## src/rtl/jogo_pkg.sv

```systemverilog
// ---------------------------------------------------------------------------
// jogo_pkg
// Shared constants and helpers for the jogo front end (detector_jogada) and
// circuito_jogo, which reuses the same db_estado encoding.
//   NUM_BOTOES      : number of board buttons (fixed by board geometry)
//   JOGADA_W        : width of the encoded button index
//   OCIOSO..ESPERA_SOLTAR : FSM state codes shown on the hex display
//   eh_onehot()     : true when exactly one bit of a button vector is set
//   codifica_indice(): position of the set bit of a one-hot button vector
// ---------------------------------------------------------------------------
package jogo_pkg;

  localparam int NUM_BOTOES = 9;
  localparam int JOGADA_W   = 4;

  typedef logic [3:0] estado_t;

  localparam estado_t OCIOSO        = 4'd0;
  localparam estado_t ESTAVEL       = 4'd1;
  localparam estado_t EMITE         = 4'd2;
  localparam estado_t ESPERA_SOLTAR = 4'd3;

  // Exactly one bit set: non-zero and clearing the lowest set bit leaves zero.
  function automatic logic eh_onehot(input logic [NUM_BOTOES-1:0] v);
    logic [NUM_BOTOES-1:0] um;
    um    = '0;
    um[0] = 1'b1;
    return (v != '0) && ((v & (v - um)) == '0);
  endfunction

  // OR of the indices of all set bits; exact for a one-hot input.
  function automatic logic [JOGADA_W-1:0] codifica_indice(input logic [NUM_BOTOES-1:0] v);
    logic [JOGADA_W-1:0] idx;
    idx = '0;
    for (int i = 0; i < NUM_BOTOES; i++) begin
      idx = idx | (v[i] ? JOGADA_W'(i) : {JOGADA_W{1'b0}});
    end
    return idx;
  endfunction

endpackage

```

## src/rtl/detector_jogada_if.sv

```systemverilog
// ---------------------------------------------------------------------------
// detector_jogada_if
// Button/play bus between the board-facing producer and detector_jogada.
//   habilita      : presses may be accepted (from the jogo FSM)
//   botoes        : raw button levels, active-high
//   jogada_valida : one-cycle pulse per accepted press
//   jogada        : index of the accepted button, held
//   jogada_onehot : one-hot image of jogada, held
//   erro_jogada   : one-cycle pulse when several buttons were stable
//   db_estado     : detector FSM state code
// Modports: master drives habilita/botoes, slave (the detector) drives the rest.
// ---------------------------------------------------------------------------
interface detector_jogada_if;
  import jogo_pkg::*;

  logic                  habilita;
  logic [NUM_BOTOES-1:0] botoes;
  logic                  jogada_valida;
  logic [JOGADA_W-1:0]   jogada;
  logic [NUM_BOTOES-1:0] jogada_onehot;
  logic                  erro_jogada;
  logic [3:0]            db_estado;

  modport master (
    output habilita, botoes,
    input  jogada_valida, jogada, jogada_onehot, erro_jogada, db_estado
  );

  modport slave (
    input  habilita, botoes,
    output jogada_valida, jogada, jogada_onehot, erro_jogada, db_estado
  );

endinterface

```

## src/rtl/sincronizador_2ff.sv

```systemverilog
// ---------------------------------------------------------------------------
// sincronizador_2ff
// Two-flop synchroniser for asynchronous level inputs; q is d delayed by two
// clock edges.
//   clock : sampling clock
//   reset : asynchronous, active-high; clears both stages to 0
//   d     : asynchronous input vector (WIDTH bits)
//   q     : synchronised output vector
// ---------------------------------------------------------------------------
module sincronizador_2ff #(
  parameter int WIDTH = 1
) (
  input  logic             clock,
  input  logic             reset,
  input  logic [WIDTH-1:0] d,
  output logic [WIDTH-1:0] q
);

  logic [WIDTH-1:0] meta_r;
  logic [WIDTH-1:0] sinc_r;

  // Two-stage capture chain; the first stage may go metastable.
  always_ff @(posedge clock or posedge reset) begin
    if (reset) begin
      meta_r <= '0;
      sinc_r <= '0;
    end else begin
      meta_r <= d;
      sinc_r <= meta_r;
    end
  end

  assign q = sinc_r;

endmodule

```

## src/rtl/detector_jogada.sv

```systemverilog
// ---------------------------------------------------------------------------
// detector_jogada
// Front end of circuito_jogo: synchronises the 9 board buttons, optionally
// debounces them, rejects multi-button presses and waits for full release,
// issuing one jogada_valida pulse (with index and one-hot image) per press.
//   clock : 50 MHz system clock
//   reset : asynchronous, active-high; clears all state
//   io    : detector_jogada_if.slave (habilita, botoes in; jogada_valida,
//           jogada, jogada_onehot, erro_jogada, db_estado out)
// Parameter DEB_CICLOS (2..255): stable synchronised cycles needed to accept.
// Build option: define DETECTOR_DEBOUNCE_EN to build the ESTAVEL debounce
// state and its counter; without it a press is accepted as soon as the
// synchronised value is non-zero and DEB_CICLOS has no effect.
// ---------------------------------------------------------------------------
module detector_jogada
  import jogo_pkg::*;
#(
  parameter int DEB_CICLOS = 2
) (
  input logic              clock,
  input logic              reset,
  detector_jogada_if.slave io
);

  logic [NUM_BOTOES-1:0] s_s;
  estado_t               estado_r;
  estado_t               estado_nxt_s;
  logic [NUM_BOTOES-1:0] amostra_r;
  logic [NUM_BOTOES-1:0] amostra_nxt_s;
  logic                  entra_emite_s;
  logic                  amostra_onehot_s;
  logic                  jogada_valida_r;
  logic                  erro_jogada_r;
  logic [JOGADA_W-1:0]   jogada_r;
  logic [NUM_BOTOES-1:0] jogada_onehot_r;

`ifdef DETECTOR_DEBOUNCE_EN
  // Terminal count: cnt starts at 1 on capture, so DEB_CICLOS-1 means
  // DEB_CICLOS consecutive matching samples have been seen.
  localparam logic [7:0] CNT_FIM = 8'(DEB_CICLOS - 1);
  logic [7:0] cnt_r;
  logic [7:0] cnt_nxt_s;
`endif

  // DEB_CICLOS outside 2..255 does not fit the 8-bit counter; nothing is
  // built here, the block only keeps the parameter referenced in every build.
  if ((DEB_CICLOS < 2) || (DEB_CICLOS > 255)) begin : g_deb_ciclos_fora_faixa
  end

  sincronizador_2ff #(
    .WIDTH (NUM_BOTOES)
  ) u_sinc (
    .clock (clock),
    .reset (reset),
    .d     (io.botoes),
    .q     (s_s)
  );

  // Next-state, sample capture and debounce counter.
  always_comb begin
    estado_nxt_s  = estado_r;
    amostra_nxt_s = amostra_r;
`ifdef DETECTOR_DEBOUNCE_EN
    cnt_nxt_s     = cnt_r;
`endif
    case (estado_r)
      OCIOSO: begin
        if (s_s != '0) begin
          if (io.habilita) begin
            amostra_nxt_s = s_s;
`ifdef DETECTOR_DEBOUNCE_EN
            cnt_nxt_s     = 8'd1;
            estado_nxt_s  = ESTAVEL;
`else
            estado_nxt_s  = EMITE;
`endif
          end else begin
            // Press started while disabled: must be released before counting.
            estado_nxt_s = ESPERA_SOLTAR;
          end
        end else begin
          estado_nxt_s = OCIOSO;
        end
      end
`ifdef DETECTOR_DEBOUNCE_EN
      ESTAVEL: begin
        if (!io.habilita) begin
          estado_nxt_s = ESPERA_SOLTAR;
        end else if (s_s != amostra_r) begin
          estado_nxt_s = OCIOSO;
        end else if (cnt_r == CNT_FIM) begin
          estado_nxt_s = EMITE;
        end else begin
          cnt_nxt_s = cnt_r + 8'd1;
        end
      end
`endif
      EMITE: begin
        estado_nxt_s = ESPERA_SOLTAR;
      end
      ESPERA_SOLTAR: begin
        if (s_s == '0) begin
          estado_nxt_s = OCIOSO;
        end else begin
          estado_nxt_s = ESPERA_SOLTAR;
        end
      end
      default: begin
        estado_nxt_s = OCIOSO;
      end
    endcase
  end

  // The pulses are registered on entry to EMITE, so they are high exactly
  // while estado_r == EMITE and come straight from flops.
  assign entra_emite_s    = (estado_nxt_s == EMITE);
  assign amostra_onehot_s = eh_onehot(amostra_nxt_s);

  // State, sample and counter registers.
  always_ff @(posedge clock or posedge reset) begin
    if (reset) begin
      estado_r  <= OCIOSO;
      amostra_r <= '0;
`ifdef DETECTOR_DEBOUNCE_EN
      cnt_r     <= 8'd0;
`endif
    end else begin
      estado_r  <= estado_nxt_s;
      amostra_r <= amostra_nxt_s;
`ifdef DETECTOR_DEBOUNCE_EN
      cnt_r     <= cnt_nxt_s;
`endif
    end
  end

  // Output registers: pulses for one cycle, jogada held until next accept.
  always_ff @(posedge clock or posedge reset) begin
    if (reset) begin
      jogada_valida_r <= 1'b0;
      erro_jogada_r   <= 1'b0;
      jogada_r        <= '0;
      jogada_onehot_r <= '0;
    end else begin
      jogada_valida_r <= entra_emite_s && amostra_onehot_s;
      erro_jogada_r   <= entra_emite_s && !amostra_onehot_s;
      if (entra_emite_s && amostra_onehot_s) begin
        jogada_r        <= codifica_indice(amostra_nxt_s);
        jogada_onehot_r <= amostra_nxt_s;
      end
    end
  end

  assign io.jogada_valida = jogada_valida_r;
  assign io.erro_jogada   = erro_jogada_r;
  assign io.jogada        = jogada_r;
  assign io.jogada_onehot = jogada_onehot_r;
  assign io.db_estado     = estado_r;

endmodule

```

## src/flat_wrapper.sv

```systemverilog
// flat-port wrapper written by rule: the top's interface ports become plain ports
module detector_jogada_flat import jogo_pkg::*;
#(
  parameter int DEB_CICLOS = 2
)
  (clock, reset, io_habilita, io_botoes, io_jogada_valida, io_jogada, io_jogada_onehot, io_erro_jogada, io_db_estado);
  detector_jogada_if io_i ();
  input logic clock;
  input logic reset;
  input wire logic [$bits(io_i.habilita)-1:0] io_habilita;
  input wire logic [$bits(io_i.botoes)-1:0] io_botoes;
  output wire logic [$bits(io_i.jogada_valida)-1:0] io_jogada_valida;
  output wire logic [$bits(io_i.jogada)-1:0] io_jogada;
  output wire logic [$bits(io_i.jogada_onehot)-1:0] io_jogada_onehot;
  output wire logic [$bits(io_i.erro_jogada)-1:0] io_erro_jogada;
  output wire logic [$bits(io_i.db_estado)-1:0] io_db_estado;
  assign io_i.habilita = io_habilita;
  assign io_i.botoes = io_botoes;
  assign io_jogada_valida = io_i.jogada_valida;
  assign io_jogada = io_i.jogada;
  assign io_jogada_onehot = io_i.jogada_onehot;
  assign io_erro_jogada = io_i.erro_jogada;
  assign io_db_estado = io_i.db_estado;
  detector_jogada #(.DEB_CICLOS(DEB_CICLOS)) u_core (.clock(clock), .reset(reset), .io(io_i));
endmodule
```

## config.mk

```make
export PLATFORM = ihp-sg13g2
export DESIGN_NAME = detector_jogada_flat
export DESIGN_NICKNAME = d
export VERILOG_FILES = /design/src/rtl/jogo_pkg.sv /design/src/rtl/detector_jogada_if.sv /design/src/rtl/sincronizador_2ff.sv /design/src/rtl/detector_jogada.sv /design/src/flat_wrapper.sv
export SDC_FILE = /design/constraint.sdc
export NUM_CORES = 1
export LEC_CHECK = 0
export BUFFER_PORTS_ARGS = -buffer_cell sg13g2_buf_2
export CORE_AREA = 30 30 106 109
export CTS_CLUSTER_DIAMETER = 60
export DETAILED_ROUTE_END_ITERATION = 8
export DIE_AREA = 0 0 136 139
export GPL_TIMING_DRIVEN = 1
export PLACE_DENSITY = 0.83
export SKIP_LAST_GASP = 1
export SLEW_MARGIN = 10
export SYNTH_ARGS = -nofsm -noshare
export SYNTH_HDL_FRONTEND = slang
export SYNTH_HIERARCHICAL = 1
export SYNTH_SLANG_ARGS = --single-unit
```

## constraint.sdc

```tcl
create_clock -name clock -period 4.45 [get_ports clock]
set_input_delay 0.445 -clock clock [delete_from_list [all_inputs] [get_ports clock]]
set_output_delay 0.445 -clock clock [all_outputs]
set_load 0.005 [all_outputs]
```

## ihp-sg13g2_excerpts/config.mk

```make
# Excerpt of ihp-sg13g2/config.mk
# The design's config.mk overrides what is set with ?=.
export DONT_USE_CELLS += \
sg13g2_lgcp_1 \
sg13g2_sighold \
sg13g2_slgcp_1 \
sg13g2_dfrbp_2
export IO_PLACER_V ?= Metal2
export IO_PLACER_H ?= Metal3
export MIN_ROUTING_LAYER    ?= Metal2
export MAX_ROUTING_LAYER    ?= Metal5
```

## ihp-sg13g2_excerpts/tech.lef

```lef
# Excerpt of ihp-sg13g2/lef/sg13g2_tech.lef
LAYER Metal2
  TYPE ROUTING ;
  DIRECTION VERTICAL ;
  PITCH 0.48 ;
  WIDTH 0.20 ;
END Metal2
LAYER Metal3
  TYPE ROUTING ;
  DIRECTION HORIZONTAL ;
  PITCH 0.42 ;
  WIDTH 0.20 ;
END Metal3
LAYER Metal4
  TYPE ROUTING ;
  DIRECTION VERTICAL ;
  PITCH 0.48 ;
  WIDTH 0.20 ;
END Metal4
LAYER Metal5
  TYPE ROUTING ;
  DIRECTION HORIZONTAL ;
  PITCH 0.42 ;
  WIDTH 0.20 ;
END Metal5
# Excerpt of ihp-sg13g2/lef/sg13g2_stdcell.lef
SITE CoreSite
  CLASS CORE ;
  SIZE 0.48 BY 3.78 ;
END CoreSite
```

## ihp-sg13g2_excerpts/setRC.tcl

```tcl
# Excerpt of ihp-sg13g2/setRC.tcl
# Resistance in kohm and capacitance in pF, per um of wire. Final timing uses extracted values instead.
set_layer_rc -layer Metal2 -resistance 2.53519E-03 -capacitance 1.69121E-04
set_layer_rc -layer Metal3 -resistance 1.54329E-03 -capacitance 1.82832E-04
set_layer_rc -layer Metal4 -resistance 6.31424E-04 -capacitance 1.66454E-04
set_layer_rc -layer Metal5 -resistance 6.84051E-04 -capacitance 8.57431E-05
set_wire_rc -signal -resistance 2.07259E-03 -capacitance 1.73072E-04
set_wire_rc -clock -resistance 2.48603E-03 -capacitance 1.44812E-04
```

## ihp-sg13g2_excerpts/cells.lib

```liberty
/* An excerpt, not the whole library; the values are those that the flow read. Cells: for some kinds
   of gate, the type with the most total area after synthesis of run 1. Some cells of the worst
   setup path after synthesis of run 1 are included. Delay tables are given for some arcs of that
   path, cut to the rows and columns near its slews and loads. Of an arc's conditions, only those
   that set its delay on the path are kept. Further tables are examples, with their first few index
   points only. Everything else is left out. */
/* ihp-sg13g2/lib/sg13g2_stdcell_typ_1p20V_25C.lib */
library (sg13g2_stdcell_typ_1p20V_25C) {
  delay_model : table_lookup;
  capacitive_load_unit (1,pf);
  leakage_power_unit : "1pW";
  time_unit : "1ns";
  voltage_unit : "1V";
  nom_temperature : 25;
  nom_voltage : 1.2;
  operating_conditions (sg13g2_stdcell_typ_1p20V_25C) {
    process : 1;
    temperature : 25;
    voltage : 1.2;
  }
  power_lut_template (POWER_7x7ds1) {
    variable_1 : input_transition_time;
    variable_2 : total_output_net_capacitance;
  }
  lu_table_template (TIMING_DELAY_7x7ds1) {
    variable_1 : input_net_transition;
    variable_2 : total_output_net_capacitance;
  }
  power_lut_template (passive_POWER_7x1ds1) {
    variable_1 : input_transition_time;
  }
  cell (sg13g2_dfrbpq_1) {
    area : 48.9888;
    cell_leakage_power : 510.516;
    pin (Q) {
      direction : "output";
      function : "IQ";
    }
    pin (CLK) {
      direction : "input";
      capacitance : 0.00276968;
      rise_capacitance : 0.00296935;
      fall_capacitance : 0.00253673;
      internal_power () {
        rise_power (passive_POWER_7x1ds1) {
          index_1 ("0.0186, 0.0966, 0.174");
          values ( \
            "0.0110468, 0.0106605, 0.0106869" \
          );
        }
      }
    }
    pin (D) {
      direction : "input";
      capacitance : 0.00141962;
      rise_capacitance : 0.00140953;
      fall_capacitance : 0.00142972;
    }
    pin (RESET_B) {
      direction : "input";
      capacitance : 0.00508666;
      rise_capacitance : 0.00509659;
      fall_capacitance : 0.00507838;
    }
    ff (IQ,IQN) {
      clear : "RESET_B'";
      clocked_on : "CLK";
      next_state : "D";
    }
  }
  cell (sg13g2_inv_1) {
    area : 5.4432;
    pin (Y) {
      direction : "output";
      function : "!(A)";
      timing () {
        related_pin : "A";
        timing_sense : negative_unate;
        timing_type : combinational;
        cell_fall (TIMING_DELAY_7x7ds1) {
          index_1 ("0.0186, 0.0966, 0.174");
          index_2 ("0.001, 0.0234, 0.039");
          values ( \
            "0.0198838, 0.0721482, 0.106608", \
            "0.0396842, 0.11785, 0.155482", \
            "0.0504068, 0.151895, 0.196172" \
          );
        }
      }
    }
    pin (A) {
      direction : "input";
      capacitance : 0.00286745;
      rise_capacitance : 0.0029192;
      fall_capacitance : 0.00281571;
    }
  }
  cell (sg13g2_mux2_1) {
    area : 18.144;
    cell_leakage_power : 246.339;
    pin (X) {
      direction : "output";
      function : "(!S*A0)+(S*A1)";
      timing () {
        related_pin : "S";
        timing_sense : negative_unate;
        timing_type : combinational;
        when : "(A0 * !A1)";
        cell_fall (TIMING_DELAY_7x7ds1) {
          index_1 ("0.0186, 0.0966");
          index_2 ("0.001, 0.0234, 0.039");
          values ( \
            "0.138607, 0.204684, 0.240811", \
            "0.171992, 0.237997, 0.274246" \
          );
        }
      }
      internal_power () {
        related_pin : "S";
        rise_power (POWER_7x7ds1) {
          index_1 ("0.0186, 0.0966, 0.174");
          index_2 ("0.001, 0.0234");
          values ( \
            "0.00907677, 0.00945737", \
            "0.00898543, 0.00934673", \
            "0.00895423, 0.00924473" \
          );
        }
      }
    }
    pin (A0) {
      direction : "input";
      capacitance : 0.00278055;
      rise_capacitance : 0.00282301;
      fall_capacitance : 0.00273808;
    }
    pin (A1) {
      direction : "input";
      capacitance : 0.00288461;
      rise_capacitance : 0.0029269;
      fall_capacitance : 0.00284232;
    }
    pin (S) {
      direction : "input";
      capacitance : 0.00505031;
      rise_capacitance : 0.00509659;
      fall_capacitance : 0.00500403;
    }
  }
  cell (sg13g2_nand3_1) {
    area : 9.072;
    cell_leakage_power : 87.1848;
    pin (Y) {
      direction : "output";
      function : "!(A*B*C)";
    }
    pin (A) {
      direction : "input";
      capacitance : 0.00287977;
      rise_capacitance : 0.00291574;
      fall_capacitance : 0.0028438;
    }
    pin (B) {
      direction : "input";
      capacitance : 0.00300949;
      rise_capacitance : 0.00311491;
      fall_capacitance : 0.00290407;
    }
    pin (C) {
      direction : "input";
      capacitance : 0.00297917;
      rise_capacitance : 0.00310025;
      fall_capacitance : 0.00285809;
    }
  }
  cell (sg13g2_nor3_2) {
    area : 16.3296;
    pin (Y) {
      direction : "output";
      function : "!(A+B+C)";
      timing () {
        related_pin : "B";
        timing_sense : negative_unate;
        timing_type : combinational;
        cell_rise (TIMING_DELAY_7x7ds1) {
          index_1 ("0.0966, 0.174");
          index_2 ("0.001, 0.0468");
          values ( \
            "0.0892436, 0.298488", \
            "0.103805, 0.324675" \
          );
        }
      }
    }
    pin (A) {
      direction : "input";
      capacitance : 0.00575969;
      rise_capacitance : 0.00569391;
      fall_capacitance : 0.00582547;
    }
    pin (B) {
      direction : "input";
      capacitance : 0.0057518;
      rise_capacitance : 0.00575015;
      fall_capacitance : 0.00575344;
    }
    pin (C) {
      direction : "input";
      capacitance : 0.00557185;
      rise_capacitance : 0.00574315;
      fall_capacitance : 0.00540054;
    }
  }
  cell (sg13g2_o21ai_1) {
    area : 9.072;
    cell_leakage_power : 126.64;
    pin (Y) {
      direction : "output";
      function : "!((A1+A2)*B1)";
      timing () {
        related_pin : "A1";
        timing_sense : negative_unate;
        timing_type : combinational;
        cell_rise (TIMING_DELAY_7x7ds1) {
          index_1 ("0.0186, 0.0966, 0.174");
          index_2 ("0.001, 0.0234");
          values ( \
            "0.0668415, 0.223627", \
            "0.0953483, 0.256032", \
            "0.113884, 0.283765" \
          );
        }
      }
    }
    pin (A1) {
      direction : "input";
      capacitance : 0.00337155;
      rise_capacitance : 0.00346418;
      fall_capacitance : 0.00327892;
    }
    pin (A2) {
      direction : "input";
      capacitance : 0.0033406;
      rise_capacitance : 0.00352754;
      fall_capacitance : 0.00315366;
    }
    pin (B1) {
      direction : "input";
      capacitance : 0.00320963;
      rise_capacitance : 0.00329962;
      fall_capacitance : 0.00311964;
    }
  }
}
```

**Word-level counts from Yosys, hierarchy flattened**

Index checks and enable logic that the tools add are counted.

- Multiplexer cells: 15
- Add/sub/neg operators: 1
- Bitwise logic cells: 8
- Eq/ne operators: 3
- Reduce and logical (&&, ||, !) cells: 9

Operator list:

| kind | count |
|---|---|
| 4-bit bitwise OR | 7 |
| 9-bit two-way mux | 3 |
| 9-bit zero test | 2 |
| 9-bit nonzero test | 2 |
| 4-bit by 2-bit == test with 1-bit output, second input constant | 3 |
| 3-bit two-way mux | 4 |
| 4-bit case mux with 3 select lines | 1 |
| 9-bit AND | 1 |
| 9-bit by 1-bit subtractor with 9-bit output, second input constant | 1 |
| 2-bit two-way mux | 4 |
| 4-bit zero test | 1 |
| 4-bit two-way mux | 1 |
| 1-bit logical AND | 3 |
| 1-bit two-way mux | 2 |
| 1-bit zero test | 1 |

- Word-level logic and storage cells: 44
- Output and inout bits: 19
- Register bits after elaboration: 46
- Input port bits: 12

**Depth between registers and ports, before layout**

Gate-level depths: netlist of run 1.

- Depth after elaboration: 11
- Depth in mapped cells: 9
- Gate-level depth less buffers: 7

**Cells and area by module**

The synthesis of run 1 kept the hierarchy.

Modules (own cells, without submodules):

| module | cells each | area each (µm²) | times used | sequential area each (µm²) |
|---|---|---|---|---|
| detector_jogada | 124 | 2365.9 | 1 | 1224.7 |
| sincronizador_2ff | 19 | 889.1 | 1 | 881.8 |

**Worst setup path before layout of run 1**

No wires, ideal clock.

- Path type: input to register
- From: input port io_habilita
- To: register u_core.jogada_onehot_r[1], in the netlist u_core/io.jogada_onehot[1]
- Arrival time: 1.618 ns
- Required time: 4.327 ns
- Slack: 2.709 ns
- Setup time: 0.123 ns
- Cell stages on the path: 9
- Path buffers: 2
- Cells stage by stage: inv_1 buf_2 o21ai_1 nand3_1 o21ai_1 nand4_1 nor3_2 buf_8 mux2_1

- Cells in the longest elaborated chain, start to end: 8
- Elaborated cells between the ends (all ways): 13
- Those cells by class: add/sub (1); eq/ne (1); mux (6); bitwise (1); reduce/logical (4)

Ends and longest elaborated chain:

| what | line | RTL |
|---|---|---|
| start: declaration | flat_wrapper.sv:10 | `input wire logic [$bits(io_i.habilita)-1:0] io_habilita;` |
| 9-bit two-way mux | detector_jogada.sv:69 | `if (io.habilita) begin` |
| 9-bit two-way mux | detector_jogada.sv:68 | `if (s_s != '0) begin` |
| 9-bit two-way mux | detector_jogada.sv:66 | `case (estado_r)` |
| 9-bit by 1-bit subtractor with 9-bit output | jogo_pkg.sv:28 | `return (v != '0) && ((v & (v - um)) == '0);` |
| 9-bit AND | jogo_pkg.sv:28 |  |
| 9-bit zero test | jogo_pkg.sv:28 |  |
| 1-bit logical AND | jogo_pkg.sv:28 |  |
| 1-bit logical AND | detector_jogada.sv:146 | `if (entra_emite_s && amostra_onehot_s) begin` |
| end signal: assignment | detector_jogada.sv:148 | `jogada_onehot_r <= amostra_nxt_s;` |
| end: declaration | detector_jogada.sv:35 | `logic [NUM_BOTOES-1:0] jogada_onehot_r;` |

Parallel ways exist; a longest one is shown, timed or not.
A chain may end at the register's enable or synchronous reset.

**Final worst setup path of run 1**

- From: register u_core.u_sinc.sinc_r[3], in the netlist u_core/u_sinc/q[3]
- To: register u_core.jogada_r[1], in the netlist u_core/io.jogada[1]

- Cells in the longest elaborated chain, start to end: 11
- Elaborated cells between the ends (all ways): 26
- Those cells by class: add/sub (1); eq/ne (1); mux (10); bitwise (8); reduce/logical (6)

Ends and longest elaborated chain:

| what | line | RTL |
|---|---|---|
| start: declaration | sincronizador_2ff.sv:20 | `logic [WIDTH-1:0] sinc_r;` |
| start signal: assignment | sincronizador_2ff.sv:29 | `sinc_r <= meta_r;` |
| parallel branches: the longest is 11 deep, another holds 9-bit by 1-bit subtractor with 9-bit output | n/a |  |
| end signal: assignment | detector_jogada.sv:147 | `jogada_r <= codifica_indice(amostra_nxt_s);` |
| end: declaration | detector_jogada.sv:34 | `logic [JOGADA_W-1:0] jogada_r;` |

Parallel ways; which one is timed is not known.

**Cells and area after synthesis of run 1, for the excerpt's cell types**

Instances and area:

| cell type | count | area of all instances (µm²) |
|---|---|---|
| dfrbpq_1 | 43 | 2106.5 |
| mux2_1 | 13 | 235.9 |
| nand3_1 | 19 | 172.4 |
| o21ai_1 | 12 | 108.9 |
| nor3_2 | 2 | 32.7 |
| inv_1 | 3 | 16.3 |
| other types (22) | 51 | 582.3 |
| all cells | 143 | 3254.9 |

**Worst setup path after synthesis of run 1, arc by arc**

No wires, ideal clock.

- Path type: input to register
- Arrival at the input port: 0.4450 ns

Arc by arc:

| cell type | arc | edge in and out | slew at the input (ns) | fanout | load (pF) | cell delay (ns) |
|---|---|---|---|---|---|---|
| inv_1 | A to Y | rise to fall | 0.0000 | 2 | 0.0058 | 0.0252 |
| buf_2 | A to X | fall to fall | 0.0209 | 10 | 0.0323 | 0.1042 |
| o21ai_1 | A1 to Y | fall to rise | 0.0611 | 1 | 0.0031 | 0.0973 |
| nand3_1 | C to Y | rise to fall | 0.0706 | 5 | 0.0152 | 0.1626 |
| o21ai_1 | A1 to Y | fall to rise | 0.1481 | 1 | 0.0031 | 0.1236 |
| nand4_1 | C to Y | rise to fall | 0.0797 | 2 | 0.0088 | 0.1626 |
| nor3_2 | B to Y | fall to rise | 0.1395 | 4 | 0.0240 | 0.2055 |
| buf_8 | A to X | rise to rise | 0.1909 | 10 | 0.0473 | 0.1412 |
| mux2_1 | S to X | rise to fall | 0.0439 | 1 | 0.0014 | 0.1507 |

- Arrival time: 1.6178 ns
- Required time: 4.3271 ns
- Slack: 2.7093 ns

==> metrics.cfg, run 1 <==
[clock_tree]
clock_latency_ns=0.23
clk_pin_slew_ns=0.04
cts_hold_buf=0
cts_resized=0
clockRootBuffer=buf_4
cts_setup_buffers=0
htreeDepth=3
numClockSinks=43
cts.path.max_buffers=2
cts_tree=done
cts_buffers=9

[critical_path]
r2r_slack_ns=2.35
cp-startpoint=u_core/u_sinc/q[3]
worstSetupPathType=flip-flop to flip-flop
reg2regPathDepth=8
reg2reg_from=u_core/u_sinc/q[3]
cp_slowest_cell=nand3_1
critical-path-max-stage-delay_ns=0.36
rr_endpoint=u_core/io.jogada[1]
path_max_fanout=8
required_ns=4.56
cp-start-kind=flip-flop
path_cells=nor4_2, nand3_1, nand3_1, a221oi_1, nand4_1, nor3_2, buf_1, mux2_2
crit_top_cell=nand3_1
crit_end=u_core/io.jogada[1]
critPathArrivalTime_ns=2.21
end_kind=flip-flop

[cells_and_area]
fin_area_mm2=0.00366
utilization_pct=64.2
area_delta_synth_final_pct=12.4
drive_gt1_share_pct=24.7
diodes=0
fillers=256
fin_cells=190
fin_nets=199

[global_routing]
grtUsagemetal3_pct=6.22
busiest_layer=Metal2
grtUsagemetal2_pct=9.94
grt_use_metal4_pct=0.166
grtUsageTotal_pct=3.99
grt_pass1_vias=1222
grt_pass1_wl_mm=8.21
grt_antenna_before_repair=0
grt_overflow_total=0
grt_start_max_net_pins=9

[detailed_routing]
routed_wl_mm=5.32
wl_per_cell_um=28.0
vias=1236
drt-metal2-wl_mm=2.76
dr.pass1.iters=5
ant_nets=0
metal4WireLength_um=271
drtIter0Drc=73
dr_wl_metal3_mm=2.29
drc_errors=0
vias_per_cell=6.51

[timing]
period_share_pct=47.1
setup_viol=0
setup_tns_ns=0
fmax_mhz=477
rsz0062_at_grt=no
relSlewSlack_pct=84.1
drv_fanout=0
clock_skew_ns=0.00398
post-route-min-period_ns=2.10
drv_slew=0
final-hold-violation-count=0
worst_pin_slew_ns=0.399

[floorplanning]
core_mm2=0.00570
dieWidth_um=136
die_y_um=139
pin_count=31
start_util_pct=57.1
nWellTaps=0
rows=20
dieArea_mm2=0.0189

[yosys]
synth.cell_area_mm2=0.00326
synth.distinct_cells=28
synth_cells=143
ys_seq_elements=43
synth.avg_cell_area_um2=22.8
yosysSeqAreaShare_pct=64.7
ys_warn_count=5

[pwr]
ir_drop_uv=1370
total_power_uw=721
p_leak_uw=0.152
p_per_area_mw_per_mm2=197

[flow_run]
drv_cap=0

[min_path]
hp-class=flip-flop to flip-flop

[placement]
place_area_mm2=0.00350
dp.cells=176
place_hpwl_mm=4.23
io_buffers=28
gp_congestion=0.493

[run_status]
outcome=finished, final reports clean

## worst max-delay path, delay by kind of cell, from the launching register on
family          cells  cell delay, ns
compound gates      1            0.24
buf+inv             1            0.23
flops               1            0.23
mux                 1            0.21
simple gates        5            1.06
## worst min path at each step
stage                                       start            endpoint  slack (ns)  depth (start not counted)
after detailed placement  u_core/u_sinc/meta_r[8]  u_core/u_sinc/q[8]        0.18                          0
after CTS                 u_core/u_sinc/meta_r[0]  u_core/u_sinc/q[0]        0.19                          0
after global routing      u_core/u_sinc/meta_r[8]  u_core/u_sinc/q[8]        0.20                          0
after floorplan           u_core/u_sinc/meta_r[0]  u_core/u_sinc/q[0]        0.18                          0
final                     u_core/u_sinc/meta_r[0]  u_core/u_sinc/q[0]        0.19                          0
after global placement    u_core/u_sinc/meta_r[7]  u_core/u_sinc/q[7]        0.18                          0
## per-stage QoR
step	setup slack [ns]	hold WS, ns
floorplan	2.71	0.184
global placement	2.29	0.184
detailed placement	2.19	0.184
CTS	2.36	0.195
global route	2.22	0.199
finish	2.35	0.194
## flip-flops by register name (all words and copies together) (netlist names)
name / count
u_core/u_sinc/meta_r: 9
u_core/io.jogada_valida: 1
u_core/io.erro_jogada: 1
u_core/amostra_r: 9
u_core/io.jogada: 4
u_core/io.jogada_onehot: 8
u_core/u_sinc/q: 9
u_core/io.db_estado: 2
## cell families after synthesis
logic type,after synthesis,synth area share (%)
and+or+nand+nor,52,16.3
DFF,43,64.7
muxes,16,9.09
AOI/OAI and AO/OA,18,5.35
buffers and inverters,12,3.85
xor gates and xnor gates,1,0.446
other,1,0.223
## synthesized netlist by cell type, drive strengths merged
master,count,share of area [%]
mux2,16,9.1
nand4,8,2.7
nand2,1,0.22
a221oi,1,0.45
a21oi,2,0.56
or4,1,0.45
o21ai,12,3.3
or3,2,0.78
tielo,1,0.22
xor2,1,0.45
a22oi,3,1.0
inv,4,0.72
nand3,19,5.3
dfrbpq,43,65
buf,8,3.1
or2,6,1.7
nor4,1,0.67
nand3b,3,1.2
nor2,7,1.8
nor3,4,1.6
## cells in the final DEF, fill, tap and decap left out, drive strengths merged
cell and count:
buf 49, dfrbpq 43, nand3 19, mux2 16, o21ai 12, inv 9
nand4 8, nor2 7, or2 6, nor3 4, nand3b 3, a22oi 3
or3 2, a21oi 2, tielo 2, nor4 1, a221oi 1, xor2 1
nand2 1, or4 1
## power breakdown
part	switching, uW	internal, uW
clock	80.9	77.5
sequential	6.49	527
combinational	18.1	11.4
total	105	616
## final cells by class
| type | count | area (um2) | share of cell area [%] |
|---|---|---|---|
| clock inverters | 5 | 27.2 | 0.744 |
| repair buffers | 40 | 341 | 9.32 |
| tie cells | 2 | 14.5 | 0.397 |
| inverters | 4 | 23.6 | 0.645 |
| multi-input cells | 87 | 1020 | 27.8 |
| clock buffers | 9 | 131 | 3.57 |
| flip-flops and latches | 43 | 2110 | 57.6 |
## layer usage
| layer | vias up | part of all wire (%) |
|---|---|---|
| Metal4 | 0 | 5.1 |
| Metal5 | - | 0 |
| Metal2 | 539 | 52 |
| Metal1 | 638 | - |
| Metal3 | 59 | 43 |
Note: power is estimated with default switching activity, not from simulation.
==> run 2, diff against run 1 <==
--- a/config.mk
+++ b/config.mk
@@ -5,13 +5,14 @@
 export SDC_FILE = /design/constraint.sdc
 export NUM_CORES = 1
 export LEC_CHECK = 0
+export ABC_AREA = 1
 export BUFFER_PORTS_ARGS = -buffer_cell sg13g2_buf_2
-export CORE_AREA = 30 30 106 109
+export CORE_AREA = 30 30 113 116
 export CTS_CLUSTER_DIAMETER = 60
 export DETAILED_ROUTE_END_ITERATION = 8
-export DIE_AREA = 0 0 136 139
+export DIE_AREA = 0 0 143 146
 export GPL_TIMING_DRIVEN = 1
-export PLACE_DENSITY = 0.83
+export PLACE_DENSITY = 0.74
 export SKIP_LAST_GASP = 1
 export SLEW_MARGIN = 10
 export SYNTH_ARGS = -nofsm -noshare
==> constraint.sdc (replaced) <==
create_clock -name clock -period 1.8 [get_ports clock]
set_input_delay 0.18 -clock clock [delete_from_list [all_inputs] [get_ports clock]]
set_output_delay 0.18 -clock clock [all_outputs]
set_load 0.005 [all_outputs]
==> run 2 against run 1 <==
Against the previous run: synthesized cell count rose by 25%; count of clock-buffer cells in the layout unchanged; combinational power rose to 3.4 times the previous value; largest power group unchanged; power rose to 2.5 times the previous value; area after synthesis is 0.22% lower; routed wire length down 1.1%; global-route usage shrank 0.49 points; clock power grew to 2.5 times the previous value; highest routed layer unchanged; via count up 6.6%; design area up 6.5%; largest cell class unchanged; hold slack got worse by 0.16 ns; utilization fell by 7.4 points.
==> metrics.cfg, run 2 <==
[clock_tree]
cts.path.max_buffers=2  ; unchanged
numClockSinks=43  ; unchanged
cts_buffers=9  ; unchanged
clock_latency_ns=0.23  ; about the same
cts_hold_buf=0  ; unchanged
clk_pin_slew_ns=0.04  ; about the same
clockRootBuffer=buf_4
cts_tree=done
htreeDepth=3  ; unchanged

[yosys]
yosysSeqAreaShare_pct=64.9  ; +0.14 points
ys_seq_elements=43  ; unchanged
synth_cells=179  ; +25%
synth.avg_cell_area_um2=18.1  ; -20%
synth_top_area_cell=dfrbpq_1
ys_warn_count=5  ; unchanged
synth.distinct_cells=20  ; -29%
yosys-top-cells-count=nand2_1 (46), dfrbpq_1 (43), nand4_1 (17), inv_1 (16), nor2_1 (12)
synth.cell_area_mm2=0.00325  ; -0.22%
synth_top_area_share_pct=64.9  ; +0.14 points
yosysMostFrequentCell=nand2_1
synth.area.top_cells=dfrbpq_1 (65%), nand2_1 (10%), nand4_1 (5.7%), inv_1 (2.7%), nor2_1 (2.7%)
synth_ff_type=dfrbpq_1

[timing]
relSlewSlack_pct=91.4  ; +7.3 points
clock_skew_ns=0.00592  ; +0.00194 ns
setup_viol=0  ; unchanged
rsz0062_at_grt=yes
worst_pin_slew_ns=0.216  ; -0.184 ns
drv_fanout=0  ; unchanged
period_share_pct=96.6  ; +50 points
setup_tns_ns=0  ; unchanged
post-route-min-period_ns=1.74  ; -0.357 ns
drv_slew=0  ; unchanged
final-hold-violation-count=0  ; unchanged
fmax_mhz=575  ; +21%

[min_path]
hp-class=input port to flip-flop

[cells_and_area]
layout_commonest_cell=dfrbpq_1
area_delta_synth_final_pct=20.1
fin_area_mm2=0.00390  ; +6.5%
regArea_mm2=0.00212  ; +0.43%
utilization_pct=56.8  ; -7.4 points
final_cell_mix=dfrbpq_1 (38), nand2_1 (35), buf_2 (33), buf_1 (23), inv_1 (19)
multi_input_area_mm2=0.00101  ; -0.71%
fin_nets=252  ; +27%
drive_gt1_share_pct=31.7  ; +7.0 points
fillers=380  ; +48%
diodes=0  ; unchanged

[floorplanning]
core_mm2=0.00687  ; +21%
nWellTaps=0  ; unchanged
dieArea_mm2=0.0209  ; +10%
die_y_um=146  ; +5.0%
start_util_pct=47.3  ; -9.8 points
rows=22  ; +10%
pin_count=31  ; unchanged
dieWidth_um=143  ; +5.1%

[placement]
place_hpwl_mm=4.08  ; -3.6%
io_buffers=28  ; unchanged
gp_congestion=0.494  ; +0.18%
place_area_mm2=0.00357  ; +2.0%

[detailed_routing]
vias_per_cell=5.42  ; -17%
vias=1318  ; +6.6%
drtIter0Drc=45  ; -38%
routed_wl_mm=5.27  ; -1.1%
wl_per_cell_um=21.7  ; -23%
ant_nets=0  ; unchanged
drc_errors=0  ; unchanged
dr.pass1.iters=4  ; -1

[pwr]
total_power_uw=1820  ; +150%
p_per_area_mw_per_mm2=466  ; +140%
p_leak_uw=0.204  ; +34%
ir_drop_uv=3800  ; +180%

[critical_path]
cp-start-kind=flip-flop
path_max_fanout=7  ; -1
critPathArrivalTime_ns=1.85  ; -0.36 ns
required_ns=1.91  ; -2.65 ns
end_kind=flip-flop
worstSetupPathType=flip-flop to flip-flop

[global_routing]
grt_overflow_total=0  ; unchanged
grt_antenna_before_repair=0  ; unchanged
grtUsageTotal_pct=3.50  ; -0.49 points
grt_pass1_vias=1319  ; +7.9%
grt_pass1_wl_mm=7.99  ; -2.6%
grt_start_max_net_pins=9  ; unchanged

[run_status]
outcome=finished, final reports clean

[flow_run]
drv_cap=0  ; unchanged

run 2: where the power goes:
part	internal, uW	total [uW]	switching [uW]
clock network	192	397	205
registers	1310	1320	10.1
logic	39.2	99.8	60.6
total	1540	1820	276
run 2: logic make-up (layout without fill, tap and decap cells):
family / count (synthesis) / in the layout / share of synthesized area (%)
DFF: 43 / 43 / 64.9
other: 1 / 2 / 0.223
AOI/OAI and AO/OA: 11 / 11 / 3.07
buffers and inverters: 26 / 89 / 6.15
and+or+nand+nor: 98 / 98 / 25.7
run 2: metrics by stage:
stage                     instances  hold slack (ns)  setup WS [ns]
after floorplan                 180            0.184          0.223
after global placement          222            0.184         0.0144
after detailed placement        222            0.186        -0.0222
after CTS                       236           0.0283         0.0103
after global routing            243           0.0114         -0.113
final                           243           0.0391         0.0608
run 2: timing repair:
action	4_1_cts	5_1_grt
setup buffers	0	7
gates resized for setup	1	33
setup endpoints to repair	12	14
pin swaps	0	8
cloned	0	0
run 2: worst max-delay path: stages (launching register included):
cell and delay, ns:
dfrbpq_2 0.20, nor2_1 0.03, nor2b_2 0.08, nand2_2 0.05, nand3_1 0.15, buf_4 0.15, buf_8 0.08, o21ai_1 0.17
nand2_2 0.13, nor2_2 0.09, nand3_1 0.11, nand2_2 0.07, buf_1 0.12, nand4_1 0.15, nand2_2 0.05
run 2: layout make-up:
cell class,count,share of cell area (%)
Tie cell,2,0.372
Timing Repair Buffer,58,12.9
Clock buffer,9,3.35
Sequential cell,43,54.3
Clock inverter,5,0.698
Inverter,17,2.51
Multi-Input combinational cell,109,25.9
run 2: path summary, 6_finish.rpt:
path | start | end | slack [ns] | depth (start not counted)
worst max-delay path | u_core/u_sinc/q[0] | u_core/io.jogada_onehot[7] | 0.06 | 14
worst min-delay path | io_botoes[7] | u_core/u_sinc/meta_r[7] | 0.04 | 1
worst max register to register | u_core/u_sinc/q[0] | u_core/io.jogada_onehot[7] | 0.06 | 14
worst min register to register | u_core/u_sinc/meta_r[0] | u_core/u_sinc/q[0] | 0.20 | 0
max in group asynchronous | reset | u_core/io.jogada[1] | 1.04 | 4
min in group asynchronous | reset | u_core/u_sinc/q[7] | 0.19 | 2
run 2: routing by layer:
layer,vias up,GRT usage (%),routed length (um)
Metal5,-,0,0
Metal1,737,-,-
Metal3,24,6.14,2480
Metal2,557,8.02,2700
Metal4,0,0,87
